`src/rtl/wd_config_regfile_if.sv`:
```
// Host-side bus for the watchdog configuration register file: write, key and readback signals.
interface wd_config_regfile_if #(
    parameter int unsigned CH_AW = 1,
    parameter int unsigned DW    = 8
);
    logic              WREN;
    logic [CH_AW+1:0]  ABUS;
    logic [DW-1:0]     DBUS;
    logic              KEY_WREN;
    logic              RDEN;
    logic [CH_AW+1:0]  RADDR;
    logic [DW-1:0]     RDATA;
    logic              RVALID;

    modport master (
        output WREN, ABUS, DBUS, KEY_WREN, RDEN, RADDR,
        input  RDATA, RVALID
    );

    modport slave (
        input  WREN, ABUS, DBUS, KEY_WREN, RDEN, RADDR,
        output RDATA, RVALID
    );
endinterface

```
`src/rtl/wd_config_regfile.sv`:
```
// Per-channel watchdog configuration registers behind a two-key unlock FSM with auto-relock.
// Optional registered readback path is built only when CFG_READBACK_EN is defined.
module wd_config_regfile #(
    parameter int unsigned CH_AW     = 1,
    parameter int unsigned DW        = 8,
    parameter int unsigned UNLOCK_TO = 16
) (
    input  logic                          CLK,
    input  logic                          RST,
    wd_config_regfile_if.slave            bus,
    output logic [(2**CH_AW)*DW-1:0]      FWLEN,
    output logic [(2**CH_AW)*DW-1:0]      SWLEN,
    output logic [(2**CH_AW)*DW-1:0]      RST_LMT,
    output logic [(2**CH_AW)-1:0]         INIT,
    output logic [(2**CH_AW)-1:0]         WDSRVC,
    output logic [(2**CH_AW)*3-1:0]       FLSTAT,
    output logic                          LOCKED,
    output logic                          WERR
);
    localparam int unsigned NUM_CH = 2**CH_AW;
    localparam int unsigned CW     = (UNLOCK_TO > 1) ? $clog2(UNLOCK_TO) : 1;

    localparam logic [1:0] REG_FWLEN   = 2'b00;
    localparam logic [1:0] REG_SWLEN   = 2'b01;
    localparam logic [1:0] REG_SERVICE = 2'b10;
    localparam logic [1:0] REG_RSTLMT  = 2'b11;

    localparam logic [7:0] KEY_ARM    = 8'hA5;
    localparam logic [7:0] KEY_UNLOCK = 8'h5A;

    typedef enum logic [1:0] {
        ST_LOCKED,
        ST_ARMED,
        ST_UNLOCKED
    } state_t;

    state_t          state;
    logic [CW-1:0]   cnt;
    logic            locked_q;
    logic            werr_q;
    logic [DW-1:0]   fwlen_q  [NUM_CH];
    logic [DW-1:0]   swlen_q  [NUM_CH];
    logic [DW-1:0]   rstlmt_q [NUM_CH];
    logic [DW-1:0]   svc_q    [NUM_CH];

    logic [CH_AW-1:0] wch;
    logic [1:0]       wreg;
    logic [7:0]       key;

    assign wch  = bus.ABUS[CH_AW+1:2];
    assign wreg = bus.ABUS[1:0];
    assign key  = bus.DBUS[7:0];

    // Register writes are judged against the pre-edge state; the lock FSM advances in the same edge.
    always_ff @(posedge CLK) begin
        if (RST) begin
            state    <= ST_LOCKED;
            cnt      <= '0;
            locked_q <= 1'b1;
            werr_q   <= 1'b0;
            for (int c = 0; c < NUM_CH; c++) begin
                fwlen_q[c]  <= '0;
                swlen_q[c]  <= '0;
                rstlmt_q[c] <= '0;
                svc_q[c]    <= '0;
            end
        end else begin
            if (bus.WREN) begin
                if (wreg == REG_SERVICE) begin
                    svc_q[wch] <= svc_q[wch] | bus.DBUS;
                end else if (state == ST_UNLOCKED) begin
                    case (wreg)
                        REG_FWLEN:  fwlen_q[wch]  <= bus.DBUS;
                        REG_SWLEN:  swlen_q[wch]  <= bus.DBUS;
                        REG_RSTLMT: rstlmt_q[wch] <= bus.DBUS;
                        default:    ;
                    endcase
                end else begin
                    werr_q <= 1'b1;
                end
            end

            case (state)
                ST_LOCKED: begin
                    if (bus.KEY_WREN && key == KEY_ARM) begin
                        state <= ST_ARMED;
                    end
                end
                ST_ARMED: begin
                    if (bus.KEY_WREN) begin
                        if (key == KEY_UNLOCK) begin
                            state    <= ST_UNLOCKED;
                            cnt      <= CW'(UNLOCK_TO - 1);
                            locked_q <= 1'b0;
                        end else begin
                            state <= ST_LOCKED;
                        end
                    end
                end
                ST_UNLOCKED: begin
                    if (bus.KEY_WREN || cnt == '0) begin
                        state    <= ST_LOCKED;
                        locked_q <= 1'b1;
                    end else begin
                        cnt <= cnt - CW'(1);
                    end
                end
                default: begin
                    state    <= ST_LOCKED;
                    locked_q <= 1'b1;
                end
            endcase
        end
    end

    assign LOCKED = locked_q;
    assign WERR   = werr_q;

    for (genvar c = 0; c < NUM_CH; c++) begin : g_out
        assign FWLEN[c*DW +: DW]   = fwlen_q[c];
        assign SWLEN[c*DW +: DW]   = swlen_q[c];
        assign RST_LMT[c*DW +: DW] = rstlmt_q[c];
        assign INIT[c]             = svc_q[c][4];
        assign WDSRVC[c]           = svc_q[c][3];
        assign FLSTAT[c*3 +: 3]    = svc_q[c][2:0];
`ifndef CFG_READBACK_EN
        // Upper SERVICE bits are only observable through readback.
        logic unused_svc_hi;
        assign unused_svc_hi = ^svc_q[c][DW-1:5];
`endif
    end

`ifdef CFG_READBACK_EN
    logic [DW-1:0]    rdata_q;
    logic             rvalid_q;
    logic [CH_AW-1:0] rch;

    assign rch = bus.RADDR[CH_AW+1:2];

    // Read mux samples pre-write register values, so a same-cycle write is not visible yet.
    always_ff @(posedge CLK) begin
        if (RST) begin
            rdata_q  <= '0;
            rvalid_q <= 1'b0;
        end else begin
            rvalid_q <= bus.RDEN;
            if (bus.RDEN) begin
                case (bus.RADDR[1:0])
                    REG_FWLEN:   rdata_q <= fwlen_q[rch];
                    REG_SWLEN:   rdata_q <= swlen_q[rch];
                    REG_SERVICE: rdata_q <= svc_q[rch];
                    default:     rdata_q <= rstlmt_q[rch];
                endcase
            end
        end
    end

    assign bus.RDATA  = rdata_q;
    assign bus.RVALID = rvalid_q;
`else
    logic unused_rd;
    assign unused_rd  = ^{bus.RDEN, bus.RADDR};
    assign bus.RDATA  = '0;
    assign bus.RVALID = 1'b0;
`endif

endmodule

```
`src/flat_wrapper.sv`:
```
// flat-port wrapper written by rule: the top's interface ports become plain ports
module wd_config_regfile_flat 
#(
    parameter int unsigned CH_AW     = 1,
    parameter int unsigned DW        = 8,
    parameter int unsigned UNLOCK_TO = 16
)
  (CLK, RST, FWLEN, SWLEN, RST_LMT, INIT, WDSRVC, FLSTAT, LOCKED, WERR, bus_WREN, bus_ABUS, bus_DBUS, bus_KEY_WREN, bus_RDEN, bus_RADDR, bus_RDATA, bus_RVALID);
  wd_config_regfile_if #(.CH_AW(CH_AW), .DW(DW)) bus_i ();
  input  logic CLK;
  input  logic RST;
  output logic [(2**CH_AW)*DW-1:0] FWLEN;
  output logic [(2**CH_AW)*DW-1:0] SWLEN;
  output logic [(2**CH_AW)*DW-1:0] RST_LMT;
  output logic [(2**CH_AW)-1:0] INIT;
  output logic [(2**CH_AW)-1:0] WDSRVC;
  output logic [(2**CH_AW)*3-1:0] FLSTAT;
  output logic LOCKED;
  output logic WERR;
  input wire logic [$bits(bus_i.WREN)-1:0] bus_WREN;
  input wire logic [$bits(bus_i.ABUS)-1:0] bus_ABUS;
  input wire logic [$bits(bus_i.DBUS)-1:0] bus_DBUS;
  input wire logic [$bits(bus_i.KEY_WREN)-1:0] bus_KEY_WREN;
  input wire logic [$bits(bus_i.RDEN)-1:0] bus_RDEN;
  input wire logic [$bits(bus_i.RADDR)-1:0] bus_RADDR;
  output wire logic [$bits(bus_i.RDATA)-1:0] bus_RDATA;
  output wire logic [$bits(bus_i.RVALID)-1:0] bus_RVALID;
  assign bus_i.WREN = bus_WREN;
  assign bus_i.ABUS = bus_ABUS;
  assign bus_i.DBUS = bus_DBUS;
  assign bus_i.KEY_WREN = bus_KEY_WREN;
  assign bus_i.RDEN = bus_RDEN;
  assign bus_i.RADDR = bus_RADDR;
  assign bus_RDATA = bus_i.RDATA;
  assign bus_RVALID = bus_i.RVALID;
  wd_config_regfile #(.CH_AW(CH_AW), .DW(DW), .UNLOCK_TO(UNLOCK_TO)) u_core (.CLK(CLK), .RST(RST), .bus(bus_i), .FWLEN(FWLEN), .SWLEN(SWLEN), .RST_LMT(RST_LMT), .INIT(INIT), .WDSRVC(WDSRVC), .FLSTAT(FLSTAT), .LOCKED(LOCKED), .WERR(WERR));
endmodule
```
`config.mk`:
```
export PLATFORM = asap7
export DESIGN_NAME = wd_config_regfile_flat
export DESIGN_NICKNAME = d
export VERILOG_FILES = /design/src/rtl/wd_config_regfile_if.sv /design/src/rtl/wd_config_regfile.sv /design/src/flat_wrapper.sv
export SDC_FILE = /design/constraint.sdc
export NUM_CORES = 1
export LEC_CHECK = 0
export ABC_AREA = 1
export BUFFER_PORTS_ARGS = -buffer_cell BUFx2_ASAP7_75t_R
export CAP_MARGIN = 20
export CORE_AREA = 1.5 1.5 10.8 11
export CORNER = TC
export CTS_BUF_LIST = BUFx8_ASAP7_75t_R
export DETAILED_ROUTE_END_ITERATION = 7
export DIE_AREA = 0 0 12.3 12.5
export GPL_TIMING_DRIVEN = 0
export PLACE_DENSITY = 0.89
export SKIP_LAST_GASP = 1
export SLEW_MARGIN = 10
export SYNTH_ARGS = -nofsm -noshare
export SYNTH_HDL_FRONTEND = slang
export SYNTH_SLANG_ARGS = --single-unit
```
`constraint.sdc`:
```
# times in ps, capacitances in fF
create_clock -name CLK -period 270 [get_ports CLK]
set_input_delay 13.5 -clock CLK [delete_from_list [all_inputs] [get_ports CLK]]
set_output_delay 13.5 -clock CLK [all_outputs]
set_load 2 [all_outputs]
```
==> impl_metrics.prom, run 1 <==
# TYPE chip_impl_metric gauge
chip_impl_metric{name="global_router_s_overall_resource_usage",unit="%"} 7.41
chip_impl_info{name="worst_setup_path_category",value="reg2reg"} 1
chip_impl_metric{name="cts_resized",unit=""} 0
chip_impl_metric{name="drv_cap",unit=""} 0
chip_impl_metric{name="maxSlewHeadroom",unit="%"} 72.1
chip_impl_metric{name="power_density",unit="nW/um^2"} 10300
chip_impl_metric{name="clk_latency",unit="ps"} 53
chip_impl_metric{name="post_drt_via_cell_ratio",unit=""} 6.03
chip_impl_metric{name="core_area",unit="sq um"} 85.3
chip_impl_metric{name="static_leak",unit="nW"} 55.8
chip_impl_metric{name="area_growth",unit="%"} 20.4
chip_impl_metric{name="dp_hpwl",unit="microns"} 717
chip_impl_metric{name="dr.first_iter.drc_count",unit=""} 97
chip_impl_metric{name="max_freq",unit="GHz"} 4.08
chip_impl_metric{name="design_power_total",unit="uW"} 581
chip_impl_metric{name="first_pass_grt_wire_length",unit="mm"} 1.44
chip_impl_info{name="start_kind",value="flip-flop"} 1
chip_impl_metric{name="final_min_period_over_clock_period",unit="%"} 90.8
chip_impl_metric{name="critical_path.max_fanout",unit=""} 9
chip_impl_metric{name="synthArstFlopShare",unit="%"} 0
chip_impl_metric{name="grt.overflow.total",unit=""} 0
chip_impl_metric{name="period_needed",unit="ps"} 245
chip_impl_info{name="cts_root_buf",value="BUFx8_ASAP7_75t_R"} 1
chip_impl_metric{name="worstMarginPinSlew",unit="ps"} 89.3
chip_impl_info{name="mostFrequentLayoutCells",value="BUFx2_ASAP7_75t_R, INVx1_ASAP7_75t_R, DFFHQNx1_ASAP7_75t_R, OAI21x1_ASAP7_75t_R, NAND2x1_ASAP7_75t_R"} 1
chip_impl_metric{name="cp.arrival",unit="ps"} 285
chip_impl_info{name="tritoncts",value="built"} 1
chip_impl_metric{name="clk_pin_slew",unit="ps"} 16
chip_impl_metric{name="vdd_drop_max",unit="uV"} 3310
chip_impl_metric{name="via_count",unit=""} 3232
chip_impl_info{name="outcome",value="finished clean"} 1
chip_impl_metric{name="final_hold_viol_count",unit=""} 0
chip_impl_metric{name="die_height",unit="microns"} 12.5
chip_impl_metric{name="firstDrtPassIters",unit=""} 2
chip_impl_info{name="synth_ff_type",value="DFFHQNx1_ASAP7_75t_R"} 1
chip_impl_metric{name="synth_area_per_cell",unit="sq um"} 0.126
chip_impl_info{name="crit_path_end_kind",value="flip-flop"} 1
chip_impl_metric{name="setup_viol_count_final",unit=""} 0
chip_impl_metric{name="initial_core_util",unit="%"} 55.2
chip_impl_info{name="unrepaired_setup_endpoints_after_global_routing",value="no"} 1
chip_impl_info{name="hold_path_class",value="in2reg"} 1
chip_impl_metric{name="gp_congestion",unit=""} 0.521
chip_impl_metric{name="crit_required",unit="ps"} 309
chip_impl_metric{name="dieWidth",unit="microns"} 12.3
chip_impl_metric{name="cts_num_sinks",unit=""} 66
chip_impl_metric{name="boundaryPins",unit=""} 88
chip_impl_metric{name="layout-drive-gt1-share",unit="%"} 30.8
chip_impl_metric{name="drt_drc_violations_left",unit=""} 0
chip_impl_metric{name="antenna_left",unit=""} 0
chip_impl_metric{name="netlist_instances",unit=""} 373
chip_impl_metric{name="die_area",unit="sq um"} 154
chip_impl_metric{name="port_buffers",unit=""} 66
chip_impl_metric{name="cts_inserted_buffers",unit=""} 9
chip_impl_metric{name="final.setup.tns",unit="ps"} 0
chip_impl_metric{name="design.final.nets",unit=""} 482
chip_impl_metric{name="route.final.wire_length",unit="microns"} 902
chip_impl_metric{name="number_of_warning_messages_in_the_yosys_log",unit=""} 1
chip_impl_metric{name="synth_sequential_area_ratio",unit="%"} 40.9
chip_impl_metric{name="synth.cell_area",unit="sq um"} 47.1
chip_impl_metric{name="placementRows",unit=""} 34
chip_impl_metric{name="drv_slew",unit=""} 0
chip_impl_metric{name="first_global_vias",unit=""} 3016
chip_impl_metric{name="detail_route.wl_per_cell",unit="microns"} 1.68
chip_impl_metric{name="yosysUniqueCellTypes",unit=""} 32
chip_impl_metric{name="ctsLongestPathBuffers",unit=""} 2
chip_impl_metric{name="diodes",unit=""} 0
chip_impl_metric{name="total_m4_wirelength_after_detailed_routing",unit="microns"} 93
chip_impl_metric{name="htree_num_levels",unit=""} 3
chip_impl_info{name="layout_commonest_cell",value="BUFx2_ASAP7_75t_R"} 1
chip_impl_metric{name="synth.ff_latch_count",unit=""} 66
chip_impl_metric{name="dr_wl_m3",unit="microns"} 429
chip_impl_metric{name="route.layer.m2.wl",unit="microns"} 345
chip_impl_metric{name="largest_net_degree_at_the_start_of_global_routing",unit=""} 13
chip_impl_metric{name="final.setup_skew",unit="ps"} 2.29
metrics by stage:
stage          hold slack (ps)  cell area, sq um  setup slack (ps)  instances  utilization, %
2_1_floorplan             32.7              47.4              34.0        381               -
3_3_place_gp              48.8              54.2              25.3        515            63.6
3_5_place_dp              48.8              54.2              22.9        515            63.6
4_1_cts                  0.202              56.6              26.0        535            66.4
5_1_grt                   1.33              56.7              18.8        536            66.5
6_report                  1.80              56.7              24.8        536            66.5
worst max-delay path: stages (launching register included):
cell and delay (ps):
DFFHQNx1_ASAP7_75t_R 71, INVx4_ASAP7_75t_R 14, NAND2x2_ASAP7_75t_R 18, NOR2x2_ASAP7_75t_R 19, AND3x2_ASAP7_75t_R 24, BUFx12f_ASAP7_75t_R 21, AO21x1_ASAP7_75t_R 24, BUFx6f_ASAP7_75t_R 23
OAI21x1_ASAP7_75t_R 13
sequential cells by signal, summed over array words and instances, names as in the netlist:
register / flops
u_core.LOCKED: 1
u_core.cnt: 4
u_core.fwlen_q: 16
u_core.svc_q: 10
u_core.WERR: 1
u_core.swlen_q: 16
u_core.rstlmt_q: 16
u_core.state: 2
report_power, final:
group	internal, mW	switching (mW)	total (mW)	leakage (nW)
registers	0.292	0.00110	0.294	14.4
clock network	0.123	0.116	0.239	2.74
logic	0.0169	0.0319	0.0488	38.6
logic make-up (layout without fill, tap and decap cells):
| logic type | count (synthesis) | in the layout | share of synthesized area [%] |
|---|---|---|---|
| xor+xnor | 1 | 1 | 0.341 |
| simple gates | 100 | 100 | 23.0 |
| buf+inv | 116 | 203 | 14.0 |
| compound gates | 89 | 89 | 21.7 |
| other cells | 1 | 9 | 0.0929 |
| flops | 66 | 66 | 40.9 |
what timing repair did:
action | CTS | global route
hold buffers | 4 | 1
endpoints found under the setup margin | 0 | 0
setup buffers | 0 | 0
endpoints found under the hold margin | 13 | 1
final timing paths:
kind                                       startpoint                             endpoint  slack [ps]  cells past startpoint
hold / removal                            bus_DBUS[3]  u_core.rstlmt_q[0][3]$_SDFFCE_PN0P_           2                      3
setup / recovery         u_core.state[1]$_SDFFE_PP0P_   u_core.fwlen_q[0][6]$_SDFFCE_PN0P_          25                      8
setup reg to reg         u_core.state[1]$_SDFFE_PP0P_   u_core.fwlen_q[0][6]$_SDFFCE_PN0P_          25                      8
hold reg to reg   u_core.rstlmt_q[0][5]$_SDFFCE_PN0P_  u_core.rstlmt_q[0][5]$_SDFFCE_PN0P_          51                      1
per-layer routing:
| metal | vias to the layer above | track usage, % | share of wire, % |
|---|---|---|---|
| M4 | 47 | 3.44 | 10 |
| M5 | 0 | 2.32 | 3.7 |
| M2 | 1678 | 15.8 | 38 |
| M1 | 1327 | - | - |
| M7 | - | 0 | 0 |
| M6 | 0 | 0 | 0 |
| M3 | 180 | 14.6 | 48 |
area by class of cell:
class / count / area (sq um)
plain buffers: 32 / 2.84
clock buffers: 9 / 1.57
clock inverters: 7 / 0.539
fillers: 455 / 28.6
inverters: 84 / 3.73
multi-input cells: 190 / 21.2
flip-flops and latches: 66 / 19.2
well taps: 68 / 1.98
tie cells: 9 / 0.394
repair buffers: 71 / 5.18
synth_stat cells (2+ instances only):
cell type	number	area share (%)
AO21x1_ASAP7_75t_R	7	1.3
NAND2x2_ASAP7_75t_R	3	0.93
AO32x1_ASAP7_75t_R	5	1.2
AND4x1_ASAP7_75t_R	2	0.43
NAND3x1_ASAP7_75t_R	19	6.5
AOI21x1_ASAP7_75t_R	8	2.0
NOR2x1_ASAP7_75t_R	12	2.2
OR3x1_ASAP7_75t_R	16	3.0
BUFx2_ASAP7_75t_R	21	3.3
BUFx3_ASAP7_75t_R	7	1.3
INVx1_ASAP7_75t_R	82	7.6
OAI22x1_ASAP7_75t_R	5	1.5
AND3x1_ASAP7_75t_R	2	0.37
AND2x4_ASAP7_75t_R	2	0.62
OA21x2_ASAP7_75t_R	8	1.7
OAI21x1_ASAP7_75t_R	55	14
BUFx6f_ASAP7_75t_R	3	0.93
DFFHQNx1_ASAP7_75t_R	66	41
AND2x2_ASAP7_75t_R	3	0.56
AND3x2_ASAP7_75t_R	2	0.43
NAND2x1_ASAP7_75t_R	34	6.3
No activity file was read; power rests on OpenSTA's default activity.
==> inputs of run 2 (changes only) <==
Settings changed: CORE_AREA 1.5 1.5 10.8 11 to 1.5 1.5 10.9 11.1, CTS_BUF_LIST BUFx8_ASAP7_75t_R to unset, DIE_AREA 0 0 12.3 12.5 to 0 0 12.4 12.6, PLACE_DENSITY 0.89 to 0.88.
==> impl_metrics.prom, run 2 (synthesis gave the netlist of run 1 again) <==
# TYPE chip_impl_metric gauge
chip_impl_info{name="outcome",value="finished clean"} 1
chip_impl_info{name="slowest_stage",value="DFFHQNx1_ASAP7_75t_R"} 1
chip_impl_metric{name="period_needed",unit="ps"} 255
chip_impl_metric{name="core_area",unit="sq um"} 88.3
chip_impl_info{name="timing.critical_path.cells",value="INVx4 > NAND2x2 > NOR2x2 > AND3x2 > BUFx12f > AO21x1 > BUFx6f > OAI21x1"} 1
chip_impl_metric{name="drt_drc_violations_left",unit=""} 0
chip_impl_metric{name="power.internal",unit="uW"} 385
chip_impl_metric{name="boundaryPins",unit=""} 88
chip_impl_metric{name="ctsLongestPathBuffers",unit=""} 2
chip_impl_metric{name="static_leak",unit="nW"} 55.6
chip_impl_info{name="crit_path_end_kind",value="flip-flop"} 1
chip_impl_metric{name="area_growth",unit="%"} 21.2
chip_impl_metric{name="vdd_drop_max",unit="uV"} 3920
chip_impl_metric{name="final_min_period_over_clock_period",unit="%"} 94.3
chip_impl_metric{name="first_global_vias",unit=""} 3198
chip_impl_metric{name="port_buffers",unit=""} 66
chip_impl_metric{name="worst_path_largest_cell_delay",unit="ps"} 77
chip_impl_metric{name="finish.utilization",unit="%"} 64.6
chip_impl_metric{name="via_count",unit=""} 3351
chip_impl_metric{name="placement.cell_area",unit="sq um"} 54.3
chip_impl_info{name="tritoncts",value="built"} 1
chip_impl_metric{name="crit_required",unit="ps"} 318
chip_impl_metric{name="netSwitchingFraction",unit="%"} 26.9
chip_impl_metric{name="pwr-share-seq",unit="%"} 55.1
chip_impl_metric{name="post_drt_via_cell_ratio",unit=""} 6.08
chip_impl_metric{name="cts_num_sinks",unit=""} 66
chip_impl_info{name="cts_root_buf",value="BUFx2_ASAP7_75t_R"} 1
chip_impl_metric{name="final.setup.tns",unit="ps"} 0
chip_impl_metric{name="route.final.wire_length",unit="microns"} 950
chip_impl_info{name="layout_commonest_cell",value="BUFx2_ASAP7_75t_R"} 1
chip_impl_metric{name="regArea",unit="sq um"} 19.2
chip_impl_metric{name="routing_usage_on_m2",unit="%"} 16.9
chip_impl_metric{name="die_height",unit="microns"} 12.6
chip_impl_metric{name="design.final.nets",unit=""} 495
chip_impl_metric{name="setup.reg_to_reg.worst_slack",unit="ps"} 15
chip_impl_metric{name="htree_num_levels",unit=""} 3
chip_impl_metric{name="design_power_total",unit="uW"} 526
chip_impl_metric{name="cp.arrival",unit="ps"} 302
chip_impl_metric{name="max_freq",unit="GHz"} 3.93
chip_impl_metric{name="first_pass_grt_wire_length",unit="mm"} 1.52
chip_impl_metric{name="diodes",unit=""} 0
chip_impl_metric{name="combinational_group_share_of_total_power",unit="%"} 10.0
chip_impl_metric{name="p_switching",unit="uW"} 141
chip_impl_metric{name="final.setup_skew",unit="ps"} 6.01
chip_impl_metric{name="dieWidth",unit="microns"} 12.4
chip_impl_metric{name="dp_hpwl",unit="microns"} 729
chip_impl_metric{name="use_m3",unit="%"} 14.8
chip_impl_metric{name="antenna_left",unit=""} 0
chip_impl_metric{name="multi_input_comb_area",unit="sq um"} 21.2
chip_impl_metric{name="layout_cell_area_excl_fill",unit="sq um"} 57.0
chip_impl_metric{name="fill_cells",unit=""} 447
chip_impl_info{name="hold_path_class",value="in2reg"} 1
chip_impl_metric{name="drv_cap",unit=""} 0
chip_impl_metric{name="placementRows",unit=""} 35
chip_impl_metric{name="setup_viol_count_final",unit=""} 0
chip_impl_metric{name="largest_net_degree_at_the_start_of_global_routing",unit=""} 12
chip_impl_metric{name="detail_route.wl_per_cell",unit="microns"} 1.72
chip_impl_metric{name="gp_congestion",unit=""} 0.537
chip_impl_metric{name="global_router_s_overall_resource_usage",unit="%"} 7.44
chip_impl_metric{name="final_hold_viol_count",unit=""} 0
chip_impl_info{name="worst_setup_path_category",value="reg2reg"} 1
chip_impl_metric{name="power_density",unit="nW/um^2"} 9220
chip_impl_info{name="unrepaired_setup_endpoints_after_global_routing",value="no"} 1
chip_impl_metric{name="initial_core_util",unit="%"} 53.3
chip_impl_metric{name="dr.first_iter.drc_count",unit=""} 43
chip_impl_info{name="mostFrequentLayoutCells",value="BUFx2_ASAP7_75t_R, INVx1_ASAP7_75t_R, DFFHQNx1_ASAP7_75t_R, OAI21x1_ASAP7_75t_R, NAND2x1_ASAP7_75t_R"} 1
chip_impl_info{name="grt_busiest_layer",value="M2"} 1
chip_impl_metric{name="critical_path.max_fanout",unit=""} 9
chip_impl_metric{name="clk_latency",unit="ps"} 63
chip_impl_metric{name="die_area",unit="sq um"} 156
chip_impl_metric{name="m4_usage",unit="%"} 2.53
chip_impl_metric{name="grt.overflow.total",unit=""} 0
chip_impl_metric{name="layout-drive-gt1-share",unit="%"} 32.6
chip_impl_metric{name="clockPowerShare",unit="%"} 34.9
chip_impl_metric{name="firstDrtPassIters",unit=""} 3
chip_impl_metric{name="clk_pin_slew",unit="ps"} 36
chip_impl_metric{name="worstMarginPinSlew",unit="ps"} 92.2
chip_impl_metric{name="drv_slew",unit=""} 0
chip_impl_metric{name="cts_inserted_buffers",unit=""} 9
chip_impl_info{name="largestRegisters",value="u_core.fwlen_q (16), u_core.rstlmt_q (16), u_core.swlen_q (16)"} 1
chip_impl_info{name="start_kind",value="flip-flop"} 1
chip_impl_metric{name="maxSlewHeadroom",unit="%"} 71.2
-- run 2: cell count changes in the layout (fill, tap and decap cells not counted), sizes merged --
cell / previous run / this run
BUF: 112 / 129
INV: 91 / 87
-- run 2: area by class of cell --
type                            instances  area share [%]
Tie cell                                9           0.690
Clock buffer                           13            2.12
Timing Repair Buffer                   84            10.7
Inverter                               84            6.54
Buffer                                 32            4.98
Clock inverter                          3           0.435
Tap cell                               70            3.58
Multi-Input combinational cell        190            37.2
Sequential cell                        66            33.7
-- run 2: final timing paths --
check                                     start  cells past startpoint                             endpoint
max reg2reg        u_core.state[1]$_SDFFE_PP0P_                      8   u_core.fwlen_q[0][4]$_SDFFCE_PN0P_
min reg2reg  u_core.swlen_q[1][2]$_SDFFCE_PN0P_                      1   u_core.swlen_q[1][2]$_SDFFCE_PN0P_
min                                 bus_DBUS[4]                      4  u_core.rstlmt_q[0][4]$_SDFFCE_PN0P_
max                u_core.state[1]$_SDFFE_PP0P_                      8   u_core.fwlen_q[0][4]$_SDFFCE_PN0P_
-- run 2: critical path, delay by kind of cell (launching register included) --
kind | cells | cell delay (ps)
DFF | 1 | 77
and+or+nand+nor | 3 | 62
buffers and inverters | 3 | 59
AOI/OAI and AO/OA | 2 | 38
-- run 2: stage by stage --
step	cells	hold slack (ps)	setup WS (ps)
finish	551	2.64	15.4
detailed placement	517	48.1	21.8
global route	551	0.414	10.2
CTS	549	0.105	16.2
floorplan	381	32.7	34.0
global placement	517	48.1	24.8
-- run 2: power groups by stage --
stage / Combinational (mW) / Clock, mW / Sequential [mW]
6_report: 0.0526 / 0.183 / 0.290
5_1_grt: 0.0548 / 0.193 / 0.290
4_1_cts: 0.0518 / 0.185 / 0.290
3_5_place_dp: 0.0476 / 0 / 0.303
3_3_place_gp: 0.0469 / 0 / 0.303
2_1_floorplan: 0.0383 / 0 / 0.303
-- run 2: metal layers --
| layer | vias up | wire, microns | share of wire, % |
|---|---|---|---|
| M4 | 56 | 71 | 7.5 |
| M1 | 1353 | - | - |
| M7 | - | 0 | 0 |
| M6 | 0 | 0 | 0 |
| M2 | 1762 | 383 | 40 |
| M5 | 0 | 28 | 2.9 |
| M3 | 180 | 468 | 49 |
-- run 2: repair_timing --
action,in CTS,in global routing
resized for setup,0,0
hold buffers,16,2
setup buffers,0,0
hold endpoints to repair,49,5
==> inputs of run 3 (changes only) <==
Settings changed: GPL_TIMING_DRIVEN 0 to unset, PLACE_DENSITY 0.88 to 0.81.
==> impl_metrics.prom, run 3 (synthesis gave the netlist of run 1 again) <==
# TYPE chip_impl_metric gauge
chip_impl_metric{name="firstDrtPassIters",unit=""} 4
chip_impl_info{name="tritoncts",value="built"} 1
chip_impl_metric{name="route.layer.m2.wl",unit="microns"} 338
chip_impl_info{name="outcome",value="finished clean"} 1
chip_impl_metric{name="setup.reg_to_reg.worst_slack",unit="ps"} 16
chip_impl_metric{name="power_density",unit="nW/um^2"} 9300
chip_impl_metric{name="vdd_drop_max",unit="uV"} 3140
chip_impl_metric{name="min_delay_path_depth",unit=""} 4
chip_impl_info{name="crit_path_end_kind",value="flip-flop"} 1
chip_impl_metric{name="total_m4_wirelength_after_detailed_routing",unit="microns"} 76
chip_impl_info{name="hold_path_class",value="in2reg"} 1
chip_impl_metric{name="boundaryPins",unit=""} 88
chip_impl_metric{name="power.internal",unit="uW"} 383
chip_impl_metric{name="netSwitchingFraction",unit="%"} 25.4
chip_impl_metric{name="final_hold_viol_count",unit=""} 0
chip_impl_info{name="mostFrequentLayoutCells",value="BUFx2_ASAP7_75t_R, INVx1_ASAP7_75t_R, DFFHQNx1_ASAP7_75t_R, OAI21x1_ASAP7_75t_R, NAND2x1_ASAP7_75t_R"} 1
chip_impl_metric{name="clk_latency",unit="ps"} 63
chip_impl_metric{name="placement.cell_area",unit="sq um"} 52.5
chip_impl_info{name="unrepaired_setup_endpoints_after_global_routing",value="no"} 1
chip_impl_metric{name="static_leak",unit="nW"} 52.6
chip_impl_metric{name="via_count",unit=""} 3198
chip_impl_metric{name="cp.arrival",unit="ps"} 311
chip_impl_metric{name="cts_hold_buf",unit=""} 12
chip_impl_metric{name="period_needed",unit="ps"} 254
chip_impl_metric{name="clockPowerShare",unit="%"} 34.6
chip_impl_metric{name="largest_net_degree_at_the_start_of_global_routing",unit=""} 22
chip_impl_metric{name="drt_drc_violations_left",unit=""} 0
chip_impl_metric{name="maxSlewHeadroom",unit="%"} 58.0
chip_impl_metric{name="dr_wl_m3",unit="microns"} 453
chip_impl_metric{name="global_router_s_overall_resource_usage",unit="%"} 7.20
chip_impl_metric{name="grt.overflow.total",unit=""} 0
chip_impl_info{name="slowest_stage",value="DFFHQNx1_ASAP7_75t_R"} 1
chip_impl_metric{name="first_pass_grt_wire_length",unit="mm"} 1.46
chip_impl_metric{name="regArea",unit="sq um"} 19.2
chip_impl_metric{name="port_buffers",unit=""} 74
chip_impl_metric{name="htree_num_levels",unit=""} 3
chip_impl_metric{name="dieWidth",unit="microns"} 12.4
chip_impl_metric{name="ctsLongestPathBuffers",unit=""} 2
chip_impl_metric{name="antenna_left",unit=""} 0
chip_impl_metric{name="clk_pin_slew",unit="ps"} 32
chip_impl_metric{name="pwr-share-seq",unit="%"} 56.4
chip_impl_metric{name="gp_congestion",unit=""} 0.519
chip_impl_metric{name="final.setup_skew",unit="ps"} 5.90
chip_impl_metric{name="cts_num_sinks",unit=""} 66
chip_impl_metric{name="multi_input_comb_area",unit="sq um"} 21.2
chip_impl_metric{name="worst_path_largest_cell_delay",unit="ps"} 75
chip_impl_metric{name="p_switching",unit="uW"} 131
chip_impl_metric{name="area_growth",unit="%"} 17.4
chip_impl_metric{name="dp_hpwl",unit="microns"} 709
chip_impl_metric{name="die_area",unit="sq um"} 156
chip_impl_metric{name="critical_path.max_fanout",unit=""} 8
chip_impl_info{name="timing.critical_path.cells",value="INVx1 > NOR2x1 > AND4x1 > AO21x1 > OAI21x1"} 1
chip_impl_metric{name="cts_inserted_buffers",unit=""} 9
chip_impl_info{name="hold_path_startpoint",value="bus_DBUS[3]"} 1
chip_impl_metric{name="cts_post_setup_buffers_inserted",unit=""} 0
chip_impl_metric{name="detail_route.wl_per_cell",unit="microns"} 1.69
chip_impl_metric{name="placementRows",unit=""} 35
chip_impl_metric{name="worstMarginPinSlew",unit="ps"} 134
chip_impl_info{name="worstReg2RegEnd",value="u_core.rstlmt_q[1][5]$_SDFFCE_PN0P_"} 1
chip_impl_info{name="start_kind",value="flip-flop"} 1
chip_impl_metric{name="route.final.wire_length",unit="microns"} 898
chip_impl_metric{name="drv_slew",unit=""} 0
chip_impl_metric{name="fill_cells",unit=""} 471
chip_impl_metric{name="dr.first_iter.drc_count",unit=""} 58
chip_impl_info{name="layout_commonest_cell",value="BUFx2_ASAP7_75t_R"} 1
chip_impl_metric{name="cts_resized",unit=""} 0
chip_impl_info{name="worst_setup_path_category",value="reg2reg"} 1
chip_impl_metric{name="final.setup.tns",unit="ps"} 0
chip_impl_metric{name="final_min_period_over_clock_period",unit="%"} 93.9
chip_impl_info{name="min_delay_worst_endpoint",value="u_core.rstlmt_q[0][3]$_SDFFCE_PN0P_"} 1
chip_impl_metric{name="layout_cell_area_excl_fill",unit="sq um"} 55.2
chip_impl_metric{name="combinational_group_share_of_total_power",unit="%"} 9.0
chip_impl_metric{name="layout-drive-gt1-share",unit="%"} 29.9
chip_impl_metric{name="core_area",unit="sq um"} 88.3
chip_impl_metric{name="drv_cap",unit=""} 0
chip_impl_info{name="cts_root_buf",value="BUFx2_ASAP7_75t_R"} 1
chip_impl_metric{name="max_freq",unit="GHz"} 3.94
chip_impl_metric{name="first_global_vias",unit=""} 3155
chip_impl_metric{name="ff2ff_path_depth",unit=""} 5
chip_impl_info{name="largestRegisters",value="u_core.fwlen_q (16), u_core.rstlmt_q (16), u_core.swlen_q (16)"} 1
chip_impl_metric{name="diodes",unit=""} 0
chip_impl_metric{name="design.final.nets",unit=""} 477
chip_impl_info{name="r2r_start",value="u_core.state[0]$_SDFFE_PP0P_"} 1
chip_impl_metric{name="setup_viol_count_final",unit=""} 0
chip_impl_metric{name="crit_required",unit="ps"} 328
chip_impl_metric{name="initial_core_util",unit="%"} 53.3
chip_impl_metric{name="post_drt_via_cell_ratio",unit=""} 6.01
chip_impl_metric{name="die_height",unit="microns"} 12.6
[run 3: changes by cell type in the layout (fill, tap and decap cells not counted)]
cell	before	now
BUFx12f_ASAP7_75t_R	1	0
INVx5_ASAP7_75t_R	1	0
INVx3_ASAP7_75t_R	2	1
BUFx6f_ASAP7_75t_R	3	0
BUFx2_ASAP7_75t_R	116	103
BUFx3_ASAP7_75t_R	7	6
BUFx4f_ASAP7_75t_R	0	1
[run 3: area by class of cell]
class                           instances  share of cell area [%]
Multi-Input combinational cell        190                    38.4
Sequential cell                        66                    34.8
Timing Repair Buffer                   98                    13.1
Inverter                               84                    6.76
Tap cell                               70                    3.69
Clock buffer                           14                    2.40
Tie cell                                9                   0.713
Clock inverter                          1                   0.132
[run 3: critical path: cells and delay by family, from the launching register on]
kind | cells | cell delay, ps
and+or+nand+nor | 2 | 75
AOI/OAI and AO/OA | 2 | 74
DFF | 1 | 75
buffers and inverters | 1 | 21
[run 3: how the worst max path moves through the flow]
stage                                 start                                   to  slack (ps)  depth (start not counted)
6_report       u_core.state[0]$_SDFFE_PP0P_  u_core.rstlmt_q[1][5]$_SDFFCE_PN0P_          16                          5
5_1_grt        u_core.state[0]$_SDFFE_PP0P_  u_core.rstlmt_q[1][1]$_SDFFCE_PN0P_          10                          5
4_1_cts        u_core.state[0]$_SDFFE_PP0P_  u_core.rstlmt_q[0][2]$_SDFFCE_PN0P_          18                          5
3_5_place_dp   u_core.state[0]$_SDFFE_PP0P_  u_core.rstlmt_q[1][5]$_SDFFCE_PN0P_          26                          5
3_3_place_gp   u_core.state[0]$_SDFFE_PP0P_  u_core.rstlmt_q[0][4]$_SDFFCE_PN0P_          30                          5
2_1_floorplan  u_core.state[1]$_SDFFE_PP0P_   u_core.fwlen_q[0][0]$_SDFFCE_PN0P_          34                          8
[run 3: metal layers]
metal,GRT usage [%],vias to the layer above,part of all wire [%]
M1,-,1316,-
M2,15.2,1660,38
M3,14.6,172,50
M4,2.79,50,8.5
M5,2.49,0,3.3
M6,0,0,0
M7,0,-,0
[run 3: per-stage QoR]
| stage | utilization (%) | worst slack, ps | hold WS, ps | instances | power (mW) |
|---|---|---|---|---|---|
| floorplan | - | 34.0 | 32.7 | 381 | 0.341 |
| global placement | 59.5 | 30.3 | 50.2 | 499 | 0.344 |
| detailed placement | 59.5 | 26.0 | 50.8 | 499 | 0.345 |
| CTS | 62.1 | 18.5 | 0.567 | 526 | 0.514 |
| global route | 62.6 | 9.74 | 0.456 | 532 | 0.527 |
| finish | 62.6 | 16.3 | 3.79 | 532 | 0.514 |
[run 3: power groups by stage]
stage | clock network [mW] | registers, mW | logic, mW
after floorplan | 0 | 0.303 | 0.0383
after global placement | 0 | 0.303 | 0.0414
after detailed placement | 0 | 0.303 | 0.0419
after CTS | 0.179 | 0.290 | 0.0450
after global routing | 0.189 | 0.290 | 0.0486
final | 0.178 | 0.290 | 0.0463
